File: src/rtl/uart_tx_buffered_if.sv
// Write-side handshake and line/status signals of the buffered UART transmitter.
interface uart_tx_buffered_if;
  logic       wr_en;
  logic [7:0] wr_data;
  logic       full;
  logic       empty;
  logic       busy;
  logic       overflow;
  logic       tx;

  modport master (
    output wr_en, wr_data,
    input  full, empty, busy, overflow, tx
  );

  modport slave (
    input  wr_en, wr_data,
    output full, empty, busy, overflow, tx
  );
endinterface

File: src/rtl/uart_tx_buffered.sv
// Buffered 8N1 UART transmitter: a circular byte FIFO feeding an LSB-first serialiser that
// sends queued bytes back-to-back at CLK_HZ/BAUD clocks per bit.
module uart_tx_buffered #(
  parameter int unsigned CLK_HZ     = 100_000_000,
  parameter int unsigned BAUD       = 9600,
  parameter int unsigned FIFO_DEPTH = 16
) (
  input  logic              clk,
  input  logic              reset,
  uart_tx_buffered_if.slave bus
);
  localparam int unsigned ClksPerBit = CLK_HZ / BAUD;
  localparam int unsigned CntW       = (ClksPerBit > 1) ? $clog2(ClksPerBit) : 1;
  localparam int unsigned PtrW       = $clog2(FIFO_DEPTH);
  localparam int unsigned CountW     = PtrW + 1;
  localparam logic [CntW-1:0]   BaudLast  = CntW'(ClksPerBit - 1);
  localparam logic [CountW-1:0] CountFull = CountW'(FIFO_DEPTH);

  typedef enum logic [1:0] {StIdle, StStart, StData, StStop} state_e;

  state_e            state_q, state_d;
  logic [7:0]        mem [FIFO_DEPTH];
  logic [PtrW-1:0]   wptr_q, wptr_d, rptr_q, rptr_d;
  logic [CountW-1:0] count_q, count_d;
  logic [CntW-1:0]   baud_cnt_q, baud_cnt_d;
  logic [2:0]        bit_idx_q, bit_idx_d;
  logic [7:0]        shift_q, shift_d;
  logic              tx_q, tx_d;
  logic              overflow_q, overflow_d;
  logic              full, empty, wr_acc, pop, baud_end;

  assign full     = (count_q == CountFull);
  assign empty    = (count_q == '0);
  assign wr_acc   = bus.wr_en && !full;
  assign baud_end = (baud_cnt_q == BaudLast);

  always_comb begin
    state_d    = state_q;
    baud_cnt_d = baud_cnt_q;
    bit_idx_d  = bit_idx_q;
    shift_d    = shift_q;
    tx_d       = tx_q;
    pop        = 1'b0;
    unique case (state_q)
      StIdle: begin
        tx_d = 1'b1;
        if (!empty) begin
          pop        = 1'b1;
          shift_d    = mem[rptr_q];
          tx_d       = 1'b0;
          baud_cnt_d = '0;
          state_d    = StStart;
        end
      end
      StStart: begin
        if (baud_end) begin
          tx_d       = shift_q[0];
          bit_idx_d  = '0;
          baud_cnt_d = '0;
          state_d    = StData;
        end else begin
          baud_cnt_d = baud_cnt_q + CntW'(1);
        end
      end
      StData: begin
        if (baud_end) begin
          baud_cnt_d = '0;
          if (bit_idx_q == 3'd7) begin
            tx_d    = 1'b1;
            state_d = StStop;
          end else begin
            // Shift register keeps the next bit at [1] so tx is loaded on the boundary edge.
            bit_idx_d = bit_idx_q + 3'd1;
            shift_d   = {1'b0, shift_q[7:1]};
            tx_d      = shift_q[1];
          end
        end else begin
          baud_cnt_d = baud_cnt_q + CntW'(1);
        end
      end
      StStop: begin
        if (baud_end) begin
          baud_cnt_d = '0;
          if (!empty) begin
            pop     = 1'b1;
            shift_d = mem[rptr_q];
            tx_d    = 1'b0;
            state_d = StStart;
          end else begin
            state_d = StIdle;
          end
        end else begin
          baud_cnt_d = baud_cnt_q + CntW'(1);
        end
      end
      default: state_d = StIdle;
    endcase
  end

  always_comb begin
    wptr_d     = wr_acc ? wptr_q + PtrW'(1) : wptr_q;
    rptr_d     = pop ? rptr_q + PtrW'(1) : rptr_q;
    overflow_d = bus.wr_en && full;
    count_d    = count_q;
    unique case ({wr_acc, pop})
      2'b10:   count_d = count_q + CountW'(1);
      2'b01:   count_d = count_q - CountW'(1);
      default: count_d = count_q;
    endcase
  end

  always_ff @(posedge clk) begin
    if (!reset) begin
      state_q    <= StIdle;
      wptr_q     <= '0;
      rptr_q     <= '0;
      count_q    <= '0;
      baud_cnt_q <= '0;
      bit_idx_q  <= '0;
      shift_q    <= '0;
      tx_q       <= 1'b1;
      overflow_q <= 1'b0;
    end else begin
      state_q    <= state_d;
      wptr_q     <= wptr_d;
      rptr_q     <= rptr_d;
      count_q    <= count_d;
      baud_cnt_q <= baud_cnt_d;
      bit_idx_q  <= bit_idx_d;
      shift_q    <= shift_d;
      tx_q       <= tx_d;
      overflow_q <= overflow_d;
    end
  end

  // Storage is not reset; only the pointers define valid contents.
  always_ff @(posedge clk) begin
    if (wr_acc) mem[wptr_q] <= bus.wr_data;
  end

  assign bus.tx       = tx_q;
  assign bus.busy     = (state_q != StIdle);
  assign bus.full     = full;
  assign bus.empty    = empty;
  assign bus.overflow = overflow_q;
endmodule

File: src/flat_wrapper.sv
// flat-port wrapper written by rule: the top's interface ports become plain ports
module uart_tx_buffered_flat 
#(
  parameter int unsigned CLK_HZ     = 100_000_000,
  parameter int unsigned BAUD       = 9600,
  parameter int unsigned FIFO_DEPTH = 16
)
  (clk, reset, bus_wr_en, bus_wr_data, bus_full, bus_empty, bus_busy, bus_overflow, bus_tx);
  uart_tx_buffered_if bus_i ();
  input  logic clk;
  input  logic reset;
  input wire logic [$bits(bus_i.wr_en)-1:0] bus_wr_en;
  input wire logic [$bits(bus_i.wr_data)-1:0] bus_wr_data;
  output wire logic [$bits(bus_i.full)-1:0] bus_full;
  output wire logic [$bits(bus_i.empty)-1:0] bus_empty;
  output wire logic [$bits(bus_i.busy)-1:0] bus_busy;
  output wire logic [$bits(bus_i.overflow)-1:0] bus_overflow;
  output wire logic [$bits(bus_i.tx)-1:0] bus_tx;
  assign bus_i.wr_en = bus_wr_en;
  assign bus_i.wr_data = bus_wr_data;
  assign bus_full = bus_i.full;
  assign bus_empty = bus_i.empty;
  assign bus_busy = bus_i.busy;
  assign bus_overflow = bus_i.overflow;
  assign bus_tx = bus_i.tx;
  uart_tx_buffered #(.CLK_HZ(CLK_HZ), .BAUD(BAUD), .FIFO_DEPTH(FIFO_DEPTH)) u_core (.clk(clk), .reset(reset), .bus(bus_i));
endmodule
File: config.mk
export PLATFORM = ihp-sg13g2
export DESIGN_NAME = uart_tx_buffered_flat
export DESIGN_NICKNAME = d
export VERILOG_FILES = /design/src/rtl/uart_tx_buffered_if.sv /design/src/rtl/uart_tx_buffered.sv /design/src/flat_wrapper.sv
export SDC_FILE = /design/constraint.sdc
export NUM_CORES = 1
export LEC_CHECK = 0
export ABC_AREA = 1
export BUFFER_PORTS_ARGS = -buffer_cell sg13g2_buf_1
export CAP_MARGIN = 5
export CORE_MARGIN = 24
export CORE_UTILIZATION = 35
export DETAILED_ROUTE_END_ITERATION = 10
export GPL_TIMING_DRIVEN = 0
export PLACE_DENSITY = 0.61
export SYNTH_ARGS = -nofsm -noshare
export SYNTH_HDL_FRONTEND = slang
export SYNTH_SLANG_ARGS = --single-unit
export TNS_END_PERCENT = 100
File: constraint.sdc
create_clock -name clk -period 1.5 [get_ports clk]
set_input_delay 0.075 -clock clk [delete_from_list [all_inputs] [get_ports clk]]
set_output_delay 0.075 -clock clk [all_outputs]
set_load 0.02 [all_outputs]
==> metrics.csv, run 1 <==
metric,value,unit
outcome,"complete, but fails checks",
failing checks,max-fanout violations,
Sink Count,174,
Max Root-Sink Buffers,3,
drt wl/cell,27.2,microns
final setup violating endpoints,0,
area post-placement,0.0172,sq mm
Tapcells,0,
cell leakage power,1520,nW
HP Class,input pin to flop,
Highest Clock Rate,682,MHz
WP data arrival,1.71,ns
die area,0.0665,sq mm
synth unique cells,31,
core area,0.0428,sq mm
H-tree levels,5,
# DRC,0,
max_slew headroom,84.1,%
Initial Util,36.0,%
TritonCTS clock tree,built,
Final period util,97.8,%
synthesized area,0.0154,sq mm
DR pass1 iterations,5,
Die X,258,microns
part of the Yosys area used for sequential elements,55.3,%
Post-Synthesis Cells,995,
Worst-path clk slew,0.03,ns
dpl hpwl,28000,microns
synthesis-to-layout area growth,32.6,%
"Clk Latency, worst-skew pair",0.38,ns
Final Max Tran Viols,0,
FP Rows,54,
Critical Path RT,1.74,ns
post-route cell area,0.0205,sq mm
initial antenna violation count,0,
Max-Cap Viols,0,
Antenna Nets Post-Route,0,
Vias per Instance,5.73,
min Tclk post-route,1.47,ns
clock skew,0.00793,ns
share of post-route cells with drive strength above 1,14.2,%
fill count,2546,
die height,258,microns
RSZ-0062 raised after global routing,true,
final-report hold violation count,0,
nets@finish,1399,
"most common cell after layout, fill and taps aside",tiehi,
final setup TNS,0,ns
#FFs+latches synth,174,
Worst Path Max Fanout,8,
Peak supply drop,9.50,mV
Num CTS Buffers,49,
GR Util All Layers,7.63,%
PortBufs,15,
Synth Warn #,1,
Placer Congestion,0.449,
syn avg cell area,15.5,sq um
Worst-Margin Slew,0.399,ns
diode count,0,
pin count of the biggest net entering global routing,17,
DR vias,8025,
IO Count,16,
first-pass GRT wire length,56300,microns
power density cells,763,mW/mm^2
DRT Wirelength,38100,microns
Overflow after GRT,0,
WS Path Type,flop to flop,
Pwr Total,15.6,mW
Worst setup SP type,flop,
most frequent cells in the layout,"174 x tiehi, 173 x o21ai_1, 164 x dfrbpq_1",
clock root buffer,buf_8,
Initial DRC Count,475,
max-fanout violation count,1,
endpoint type of the worst setup path,flop,
vias in the first global route,7903,
## Yosys cell counts
master / instances / area [sq um]
nand2_1: 129 / 936
inv_1: 86 / 468
nor3_1: 20 / 181
nor2_2: 13 / 142
buf_8: 1 / 23.6
nand4_1: 5 / 54.4
nand2b_1: 7 / 63.5
inv_4: 1 / 10.9
buf_4: 2 / 29.0
nand2_2: 8 / 87.1
nor2b_2: 2 / 25.4
a21o_1: 22 / 279
nor2b_1: 11 / 99.8
and3_1: 2 / 25.4
nand3b_1: 1 / 12.7
inv_2: 5 / 36.3
xnor2_1: 3 / 43.5
a21oi_1: 131 / 1190
buf_1: 41 / 298
tiehi: 1 / 7.26
and3_2: 1 / 12.7
buf_2: 20 / 181
nand3_1: 36 / 327
nor2_1: 86 / 624
and2_1: 2 / 18.1
o21ai_1: 173 / 1570
a21oi_2: 2 / 29.0
a221oi_1: 3 / 43.5
xor2_1: 1 / 14.5
dfrbpq_1: 174 / 8520
a22oi_1: 6 / 65.1
## stage by stage
step           hold WS (ns)  instances  worst slack [ns]  util [%]
3_3_place_gp          0.254       1183            -0.250      39.2
4_1_cts            0.000409       1318          0.000746      45.1
6_report             0.0110       1400            0.0331      47.8
5_1_grt             0.00532       1400           -0.0609      47.8
3_5_place_dp          0.256       1238            -0.562      40.1
2_1_floorplan         0.171       1168             0.191         -
## worst max-delay path, cell delays in order, from the launching register on
cell,delay (ns)
dfrbpq_2,0.20
inv_2,0.08
buf_8,0.10
buf_4,0.11
buf_8,0.09
buf_2,0.11
buf_8,0.10
a21oi_1,0.08
o21ai_1,0.13
nand3_1,0.10
a21o_1,0.15
a21oi_1,0.08
## repair_timing
| action | in CTS | in global routing |
|---|---|---|
| endpoints found under the hold margin | 21 | 0 |
| pin swaps | 16 | 54 |
| resized for setup | 77 | 83 |
| setup buffers | 10 | 83 |
| hold buffers | 7 | 0 |
| endpoints found under the setup margin | 106 | 121 |
## sequential cells by signal (all words and copies together) (netlist names), named ones only
| signal | flops |
|---|---|
| u_core.shift_q | 8 |
| u_core.count_q | 5 |
| u_core.bus.overflow | 1 |
| u_core.wptr_q | 4 |
| u_core.mem | 128 |
| u_core.state_q | 2 |
| u_core.bit_idx_q | 3 |
| u_core.bus.tx | 1 |
| u_core.baud_cnt_q | 14 |
| u_core.rptr_q | 4 |
## routing by layer
layer	global-route usage, %	vias up	wire [microns]
Metal4	0.511	4	2130
Metal1	-	4082	-
Metal5	0	-	32
Metal3	12.7	279	17200
Metal2	17.9	3660	18800
## final cells by class
cell class / count / area [sq um] / area share [%]
clock inverter: 14 / 76.2 / 0.373
clock buffer: 49 / 1500 / 7.35
sequential: 174 / 8540 / 41.8
buffer: 63 / 717 / 3.50
tie: 174 / 1260 / 6.17
inverter: 92 / 533 / 2.61
timing repair buffer: 170 / 1850 / 9.07
multi-input combinational: 664 / 5960 / 29.2
## final timing paths
path / start / end / slack (ns) / depth (start not counted)
worst min-delay path: bus_wr_data[4] / u_core.mem[10][4] / 0.01 / 3
worst min register to register: u_core.rptr_q[3] / flop / 0.28 / 1
worst max register to register: flop / u_core.shift_q[6] / 0.03 / 11
worst max-delay path: flop / u_core.shift_q[6] / 0.03 / 11
## logic make-up (layout without fill, tap and decap cells)
logic type	after synthesis	in the layout	synth area share (%)
flops	174	174	55.3
compound gates	337	337	20.6
other cells	1	174	0.0471
simple gates	323	323	16.9
buf+inv	156	388	6.79
xor+xnor	4	4	0.377
## power breakdown
| group | switching [mW] | total (mW) | internal, mW |
|---|---|---|---|
| Clock | 1.57 | 4.76 | 3.19 |
| Sequential | 0.280 | 7.51 | 7.23 |
| Combinational | 1.98 | 3.33 | 1.34 |
(Power assumes the default switching activity.)
==> run 2, diff against run 1 <==
==> constraint.sdc (replaced) <==
create_clock -name clk -period 1.5 [get_ports clk]
set_input_delay 0.3 -clock clk [delete_from_list [all_inputs] [get_ports clk]]
set_output_delay 0.3 -clock clk [all_outputs]
set_load 0.02 [all_outputs]
==> run 2 against run 1 <==
  * The flow still finishes with violations (max-fanout violations)
  * Power about the same
  * Clock skew rose by 0.0016 ns
  * Non-clock buffer count fell by 7
  * Register-to-register slack about the same
  * Largest power group unchanged
  * Flip-flop and latch count unchanged
  * Combinational power barely moved
==> metrics.csv, run 2 (synthesized netlist as in run 1, its figures left out) <==
metric,value,unit,change
min Tclk post-route,1.46,ns,-0.00532 ns
"Clk Latency, worst-skew pair",0.38,ns,about the same
H-tree levels,5,,unchanged
drt wl/cell,27.4,microns,+0.55%
GR Util All Layers,7.63,%,about the same
Final period util,97.4,%,-0.35 points
Num CTS Buffers,49,,unchanged
hold buffer count at CTS,0,,-7
fill count,2556,,+0.39%
Worst setup SP type,flop,,
CP max stage cell,dfrbpq_2,,
Critical Path RT,1.75,ns,about the same
Highest Clock Rate,684,MHz,+0.36%
vias in the first global route,7871,,-0.40%
biggest registers after layout,"u_core.mem x128, u_core.baud_cnt_q x14, u_core.shift_q x8",,
Vias per Instance,5.72,,-0.24%
WP data arrival,1.71,ns,about the same
"Critical Path, Cell by Cell","buf_8, buf_16, buf_8, buf_16, buf_16, buf_16, buf_16, o21ai_1, nand3_1, a21oi_2, o21ai_1, a21oi_1",,
"slowest stage delay, CP",0.21,ns,about the same
die area,0.0665,sq mm,unchanged
nets@finish,1392,,-0.50%
pin count of the biggest net entering global routing,17,,unchanged
synthesis-to-layout area growth,31.9,%,
"Worst Setup Slack, final",0.0384,ns,+0.00532 ns
DRT Wirelength,38100,microns,about the same
cell leakage power,1520,nW,+0.31%
clock skew,0.00950,ns,+0.00157 ns
max_slew headroom,85.4,%,+1.3 points
hold path depth,2,,-1
Die X,258,microns,unchanged
Pwr Total,15.6,mW,about the same
Initial DRC Count,473,,-0.42%
Max Root-Sink Buffers,3,,unchanged
r2r worst-path depth,12,,+1
Worst-path clk slew,0.03,ns,about the same
flop2flop setup slack,0.04,ns,about the same
Final Max Tran Viols,0,,unchanged
final-report hold violation count,0,,unchanged
IO Count,16,,unchanged
endpoint type of the worst setup path,flop,,
Initial Util,36.0,%,unchanged
WS Path Type,flop to flop,,
diode count,0,,unchanged
Critical Path Most Common Cell,buf_16,,
core area,0.0428,sq mm,unchanged
Largest Register,u_core.mem,,
TritonCTS clock tree,built,,
"most common cell after layout, fill and taps aside",tiehi,,
Peak supply drop,9.46,mV,-0.40%
Antenna Nets Post-Route,0,,unchanged
FP Rows,54,,unchanged
most frequent cells in the layout,"174 x tiehi, 173 x o21ai_1, 164 x dfrbpq_1",,
initial antenna violation count,0,,unchanged
first-pass GRT wire length,56300,microns,-0.11%
Tapcells,0,,unchanged
failing checks,max-fanout violations,,
DR pass1 iterations,5,,unchanged
RSZ-0062 raised after global routing,true,,
Overflow after GRT,0,,unchanged
WHS Endpoint,u_core.bus.overflow,,
Max-Cap Viols,0,,unchanged
r2r endpoint,u_core.shift_q[2],,
clock root buffer,buf_8,,
max-fanout violation count,1,,unchanged
max reg flops,128,,unchanged
PortBufs,15,,unchanged
Worst Path Max Fanout,8,,unchanged
setup slack at placement,-0.562,ns,unchanged
share of post-route cells with drive strength above 1,14.3,%,+0.071 points
Placer Congestion,0.449,,unchanged
power density cells,767,mW/mm^2,+0.53%
Hold Path Origin,bus_wr_en,,
final setup violating endpoints,0,,unchanged
die height,258,microns,unchanged
outcome,"complete, but fails checks",,
HP Class,input pin to flop,,
Sink Count,174,,unchanged
# DRC,0,,unchanged
dpl hpwl,28000,microns,unchanged
DR vias,7966,,-0.74%
Worst-Margin Slew,0.367,ns,-0.0322 ns
==> run 2: cell types whose count changed in the layout (fill, tap and decap cells not counted) <==
cell           delta
dlygate4sd3_1     -7
==> run 2: routing by layer <==
layer   wire [microns]  share of wire [%]  vias to the layer above  global-route usage, %
Metal2           18900                 50                     3654                   17.9
Metal1               -                  -                     4071                      -
Metal5              49               0.13                        -                      0
Metal4            1970                5.2                        4                  0.511
Metal3           17200                 45                      237                   12.7
==> run 2: through the flow <==
stage / instance area [sq um] / instances / TNS, ns / hold WS (ns) / utilization (%)
after floorplan: 16700 / 1168 / 0 / 0.257 / -
after global placement: 16800 / 1183 / -3.02 / 0.272 / 39.2
after detailed placement: 17200 / 1238 / -13.63 / 0.281 / 40.1
after CTS: 19200 / 1311 / 0 / 0.0840 / 44.8
after global routing: 20300 / 1393 / -0.285 / 0.0663 / 47.5
final: 20300 / 1393 / 0 / 0.103 / 47.5
==> run 2: worst max-delay path: cells and delay by family (launching register included) <==
kind	cells	cell delay [ns]
AOI/OAI and AO/OA	4	0.46
buffers and inverters	7	0.53
DFF	1	0.21
and+or+nand+nor	1	0.14
==> run 2: area by class of cell <==
type                    count  area (sq um)  share of cell area, %
clock inverters            14          76.2                  0.375
clock buffers              49          1500                   7.40
inverters                  92           533                   2.62
multi-input cells         664          5960                   29.3
tie cells                 174          1260                   6.21
plain buffers              63           717                   3.52
repair buffers            163          1740                   8.56
flip-flops and latches    174          8540                   42.0
==> run 2: worst max-delay path by stage <==
stage                       from           endpoint  slack, ns  depth (start not counted)
5_1_grt                     flop  u_core.shift_q[2]      -0.06                         12
4_1_cts        u_core.count_q[2]   u_core.mem[2][2]     0.0007                         12
3_5_place_dp                flop  u_core.shift_q[2]      -0.56                         11
6_report                    flop  u_core.shift_q[2]       0.04                         12
3_3_place_gp                flop  u_core.shift_q[2]      -0.25                          8
2_1_floorplan  u_core.count_q[2]  u_core.count_q[4]       0.19                         12
==> run 2: timing repair <==
| item | CTS | global route |
|---|---|---|
| setup endpoints to repair | 106 | 123 |
| resized for setup | 77 | 83 |
| setup buffers | 10 | 83 |
| pin swaps | 16 | 54 |
| cloned | 0 | 0 |
==> run 2: report_power, final <==
part           internal (mW)  switching [mW]  total [mW]
logic                   1.33            1.98        3.32
clock network           3.19            1.58        4.77
registers               7.23           0.279        7.51
total                   11.8            3.84        15.6
==> run 3, diff against run 2 <==
==> constraint.sdc (replaced) <==
create_clock -name clk -period 1.5 [get_ports clk]
set_input_delay 0.3 -clock clk [delete_from_list [all_inputs] [get_ports clk]]
set_output_delay 0.3 -clock clk [all_outputs]
set_load 0.05 [all_outputs]
==> run 3 against run 2 <==
  * The flow still finishes with violations (max-fanout violations)
  * Sequential share of layout area is essentially flat
  * Register-to-register slack barely moved
  * Hold slack about the same
  * Utilization barely moved
  * Worst setup slack worse by 0.0099 ns
  * Die area unchanged
  * Non-clock buffer count shrank 1
  * Count of clock-buffer cells in the layout unchanged
  * Via count fell by 0.23%
  * First-iteration DRC count up 7.4%
  * Global-route usage unchanged
  * Highest routed layer unchanged
==> metrics.csv, run 3 (synthesized netlist as in run 1, its figures left out) <==
metric,value,unit,change
Final Max Tran Viols,0,,unchanged
Num CTS Buffers,49,,unchanged
Critical Path RT,1.75,ns,about the same
Largest Register,u_core.mem,,
min Tclk post-route,1.47,ns,+0.00987 ns
outcome,"complete, but fails checks",,
Peak supply drop,9.55,mV,+0.89%
placed insts,1238,,unchanged
"Critical Path, Cell by Cell","buf_8, buf_16, buf_8, buf_16, buf_16, buf_16, buf_16, o21ai_1, nand3_1, a21oi_2, o21ai_1, a21oi_1",,
"most common cell after layout, fill and taps aside",tiehi,,
first-pass GRT wire length,56300,microns,unchanged
nets@finish,1391,,-0.072%
hold_ws,0.103,ns,+0.0000240 ns
biggest registers after layout,"u_core.mem x128, u_core.baud_cnt_q x14, u_core.shift_q x8",,
Initial DRC Count,508,,+7.4%
setup slack at placement,-0.562,ns,unchanged
fill count,2557,,+0.039%
final-report hold violation count,0,,unchanged
max-fanout violation count,1,,unchanged
dpl hpwl,28000,microns,unchanged
TritonCTS clock tree,built,,
core area,0.0428,sq mm,unchanged
diode count,0,,unchanged
die area,0.0665,sq mm,unchanged
pin count of the biggest net entering global routing,17,,unchanged
"Buf+Inv Stages, Crit Path",7,,unchanged
failing checks,max-fanout violations,,
Antenna Nets Post-Route,0,,unchanged
Vias per Instance,5.71,,-0.15%
Critical Path Most Common Cell,buf_16,,
RSZ-0062 raised after global routing,true,,
Worst Path Max Fanout,8,,unchanged
"Worst Setup Slack, final",0.0286,ns,-0.00987 ns
share of post-route cells with drive strength above 1,14.4,%,+0.082 points
max reg flops,128,,unchanged
Initial Util,36.0,%,unchanged
vias in the first global route,7871,,unchanged
IO Count,16,,unchanged
CP max stage cell,dfrbpq_2,,
Pwr Total,15.7,mW,+0.38%
drt wl/cell,27.4,microns,-0.11%
Sink Count,174,,unchanged
most frequent cells in the layout,"174 x tiehi, 173 x o21ai_1, 164 x dfrbpq_1",,
Worst setup SP type,flop,,
GR Util All Layers,7.63,%,unchanged
"slowest stage delay, CP",0.21,ns,about the same
clock skew,0.00909,ns,-0.000404 ns
H-tree levels,5,,unchanged
DRT Wirelength,38100,microns,-0.18%
cell leakage power,1520,nW,about the same
power density cells,770,mW/mm^2,+0.41%
FP Rows,54,,unchanged
Max-Cap Viols,0,,unchanged
post-route insts no fill,1392,,-0.072%
Highest Clock Rate,680,MHz,-0.67%
Placer Congestion,0.449,,unchanged
PortBufs,15,,unchanged
CP top delay family,buffers and inverters,,
Die X,258,microns,unchanged
hold buffer count at CTS,0,,unchanged
"Clk Latency, worst-skew pair",0.38,ns,about the same
Max Root-Sink Buffers,3,,unchanged
clock root buffer,buf_8,,
initial antenna violation count,0,,unchanged
WP data arrival,1.72,ns,about the same
Worst-path clk slew,0.03,ns,about the same
synthesis-to-layout area growth,31.9,%,about the same
die height,258,microns,unchanged
Final period util,98.1,%,+0.66 points
WS Path Type,flop to flop,,
Tapcells,0,,unchanged
endpoint type of the worst setup path,flop,,
DR pass1 iterations,5,,unchanged
HP Class,input pin to flop,,
DR vias,7948,,-0.23%
final setup violating endpoints,0,,unchanged
# DRC,0,,unchanged
max_slew headroom,84.2,%,-1.2 points
Overflow after GRT,0,,unchanged
Worst-Margin Slew,0.396,ns,+0.0293 ns
[run 3: changes by cell type in the layout (fill, tap and decap cells not counted)]
cell,before,now
buf_1,148,146
buf_2,35,36
[run 3: routing by layer]
layer   GRT usage (%)  wire (microns)  vias to the layer above
Metal2           17.9           18900                     3636
Metal4          0.511            1950                        4
Metal5              0              16                        -
Metal1              -               -                     4067
Metal3           12.7           17200                      241
[run 3: worst paths after layout]
check,from,endpoint,slack (ns),cells past startpoint
hold reg to reg,u_core.rptr_q[3],flop,0.28,1
hold / removal,bus_wr_en,u_core.bus.overflow,0.10,2
setup / recovery,flop,u_core.shift_q[2],0.03,12
setup reg to reg,flop,u_core.shift_q[2],0.03,12
[run 3: area by class of cell]
class	instances	area, sq um	share of cell area (%)
tie cells	174	1260	6.21
clock buffers	49	1500	7.40
repair buffers	162	1730	8.53
multi-input cells	664	5960	29.3
flip-flops and latches	174	8540	42.0
plain buffers	63	717	3.52
inverters	92	533	2.62
clock inverters	14	76.2	0.375
[run 3: repair_timing]
item	CTS	global route
setup endpoints to repair	107	124
resized for setup	78	83
setup buffers	10	82
pin swaps	16	54
[run 3: where the power goes]
part / total [mW] / internal (mW) / switching (mW)
clock network: 4.77 / 3.19 / 1.57
registers: 7.51 / 7.23 / 0.278
logic: 3.38 / 1.33 / 2.05
[run 3: per-stage QoR]
stage / instance area [sq um] / setup TNS [ns] / util (%)
finish: 20300 / 0 / 47.5
global route: 20300 / -0.282 / 47.5
CTS: 19200 / 0 / 44.8
detailed placement: 17200 / -13.63 / 40.1
global placement: 16800 / -3.02 / 39.2
floorplan: 16700 / 0 / -
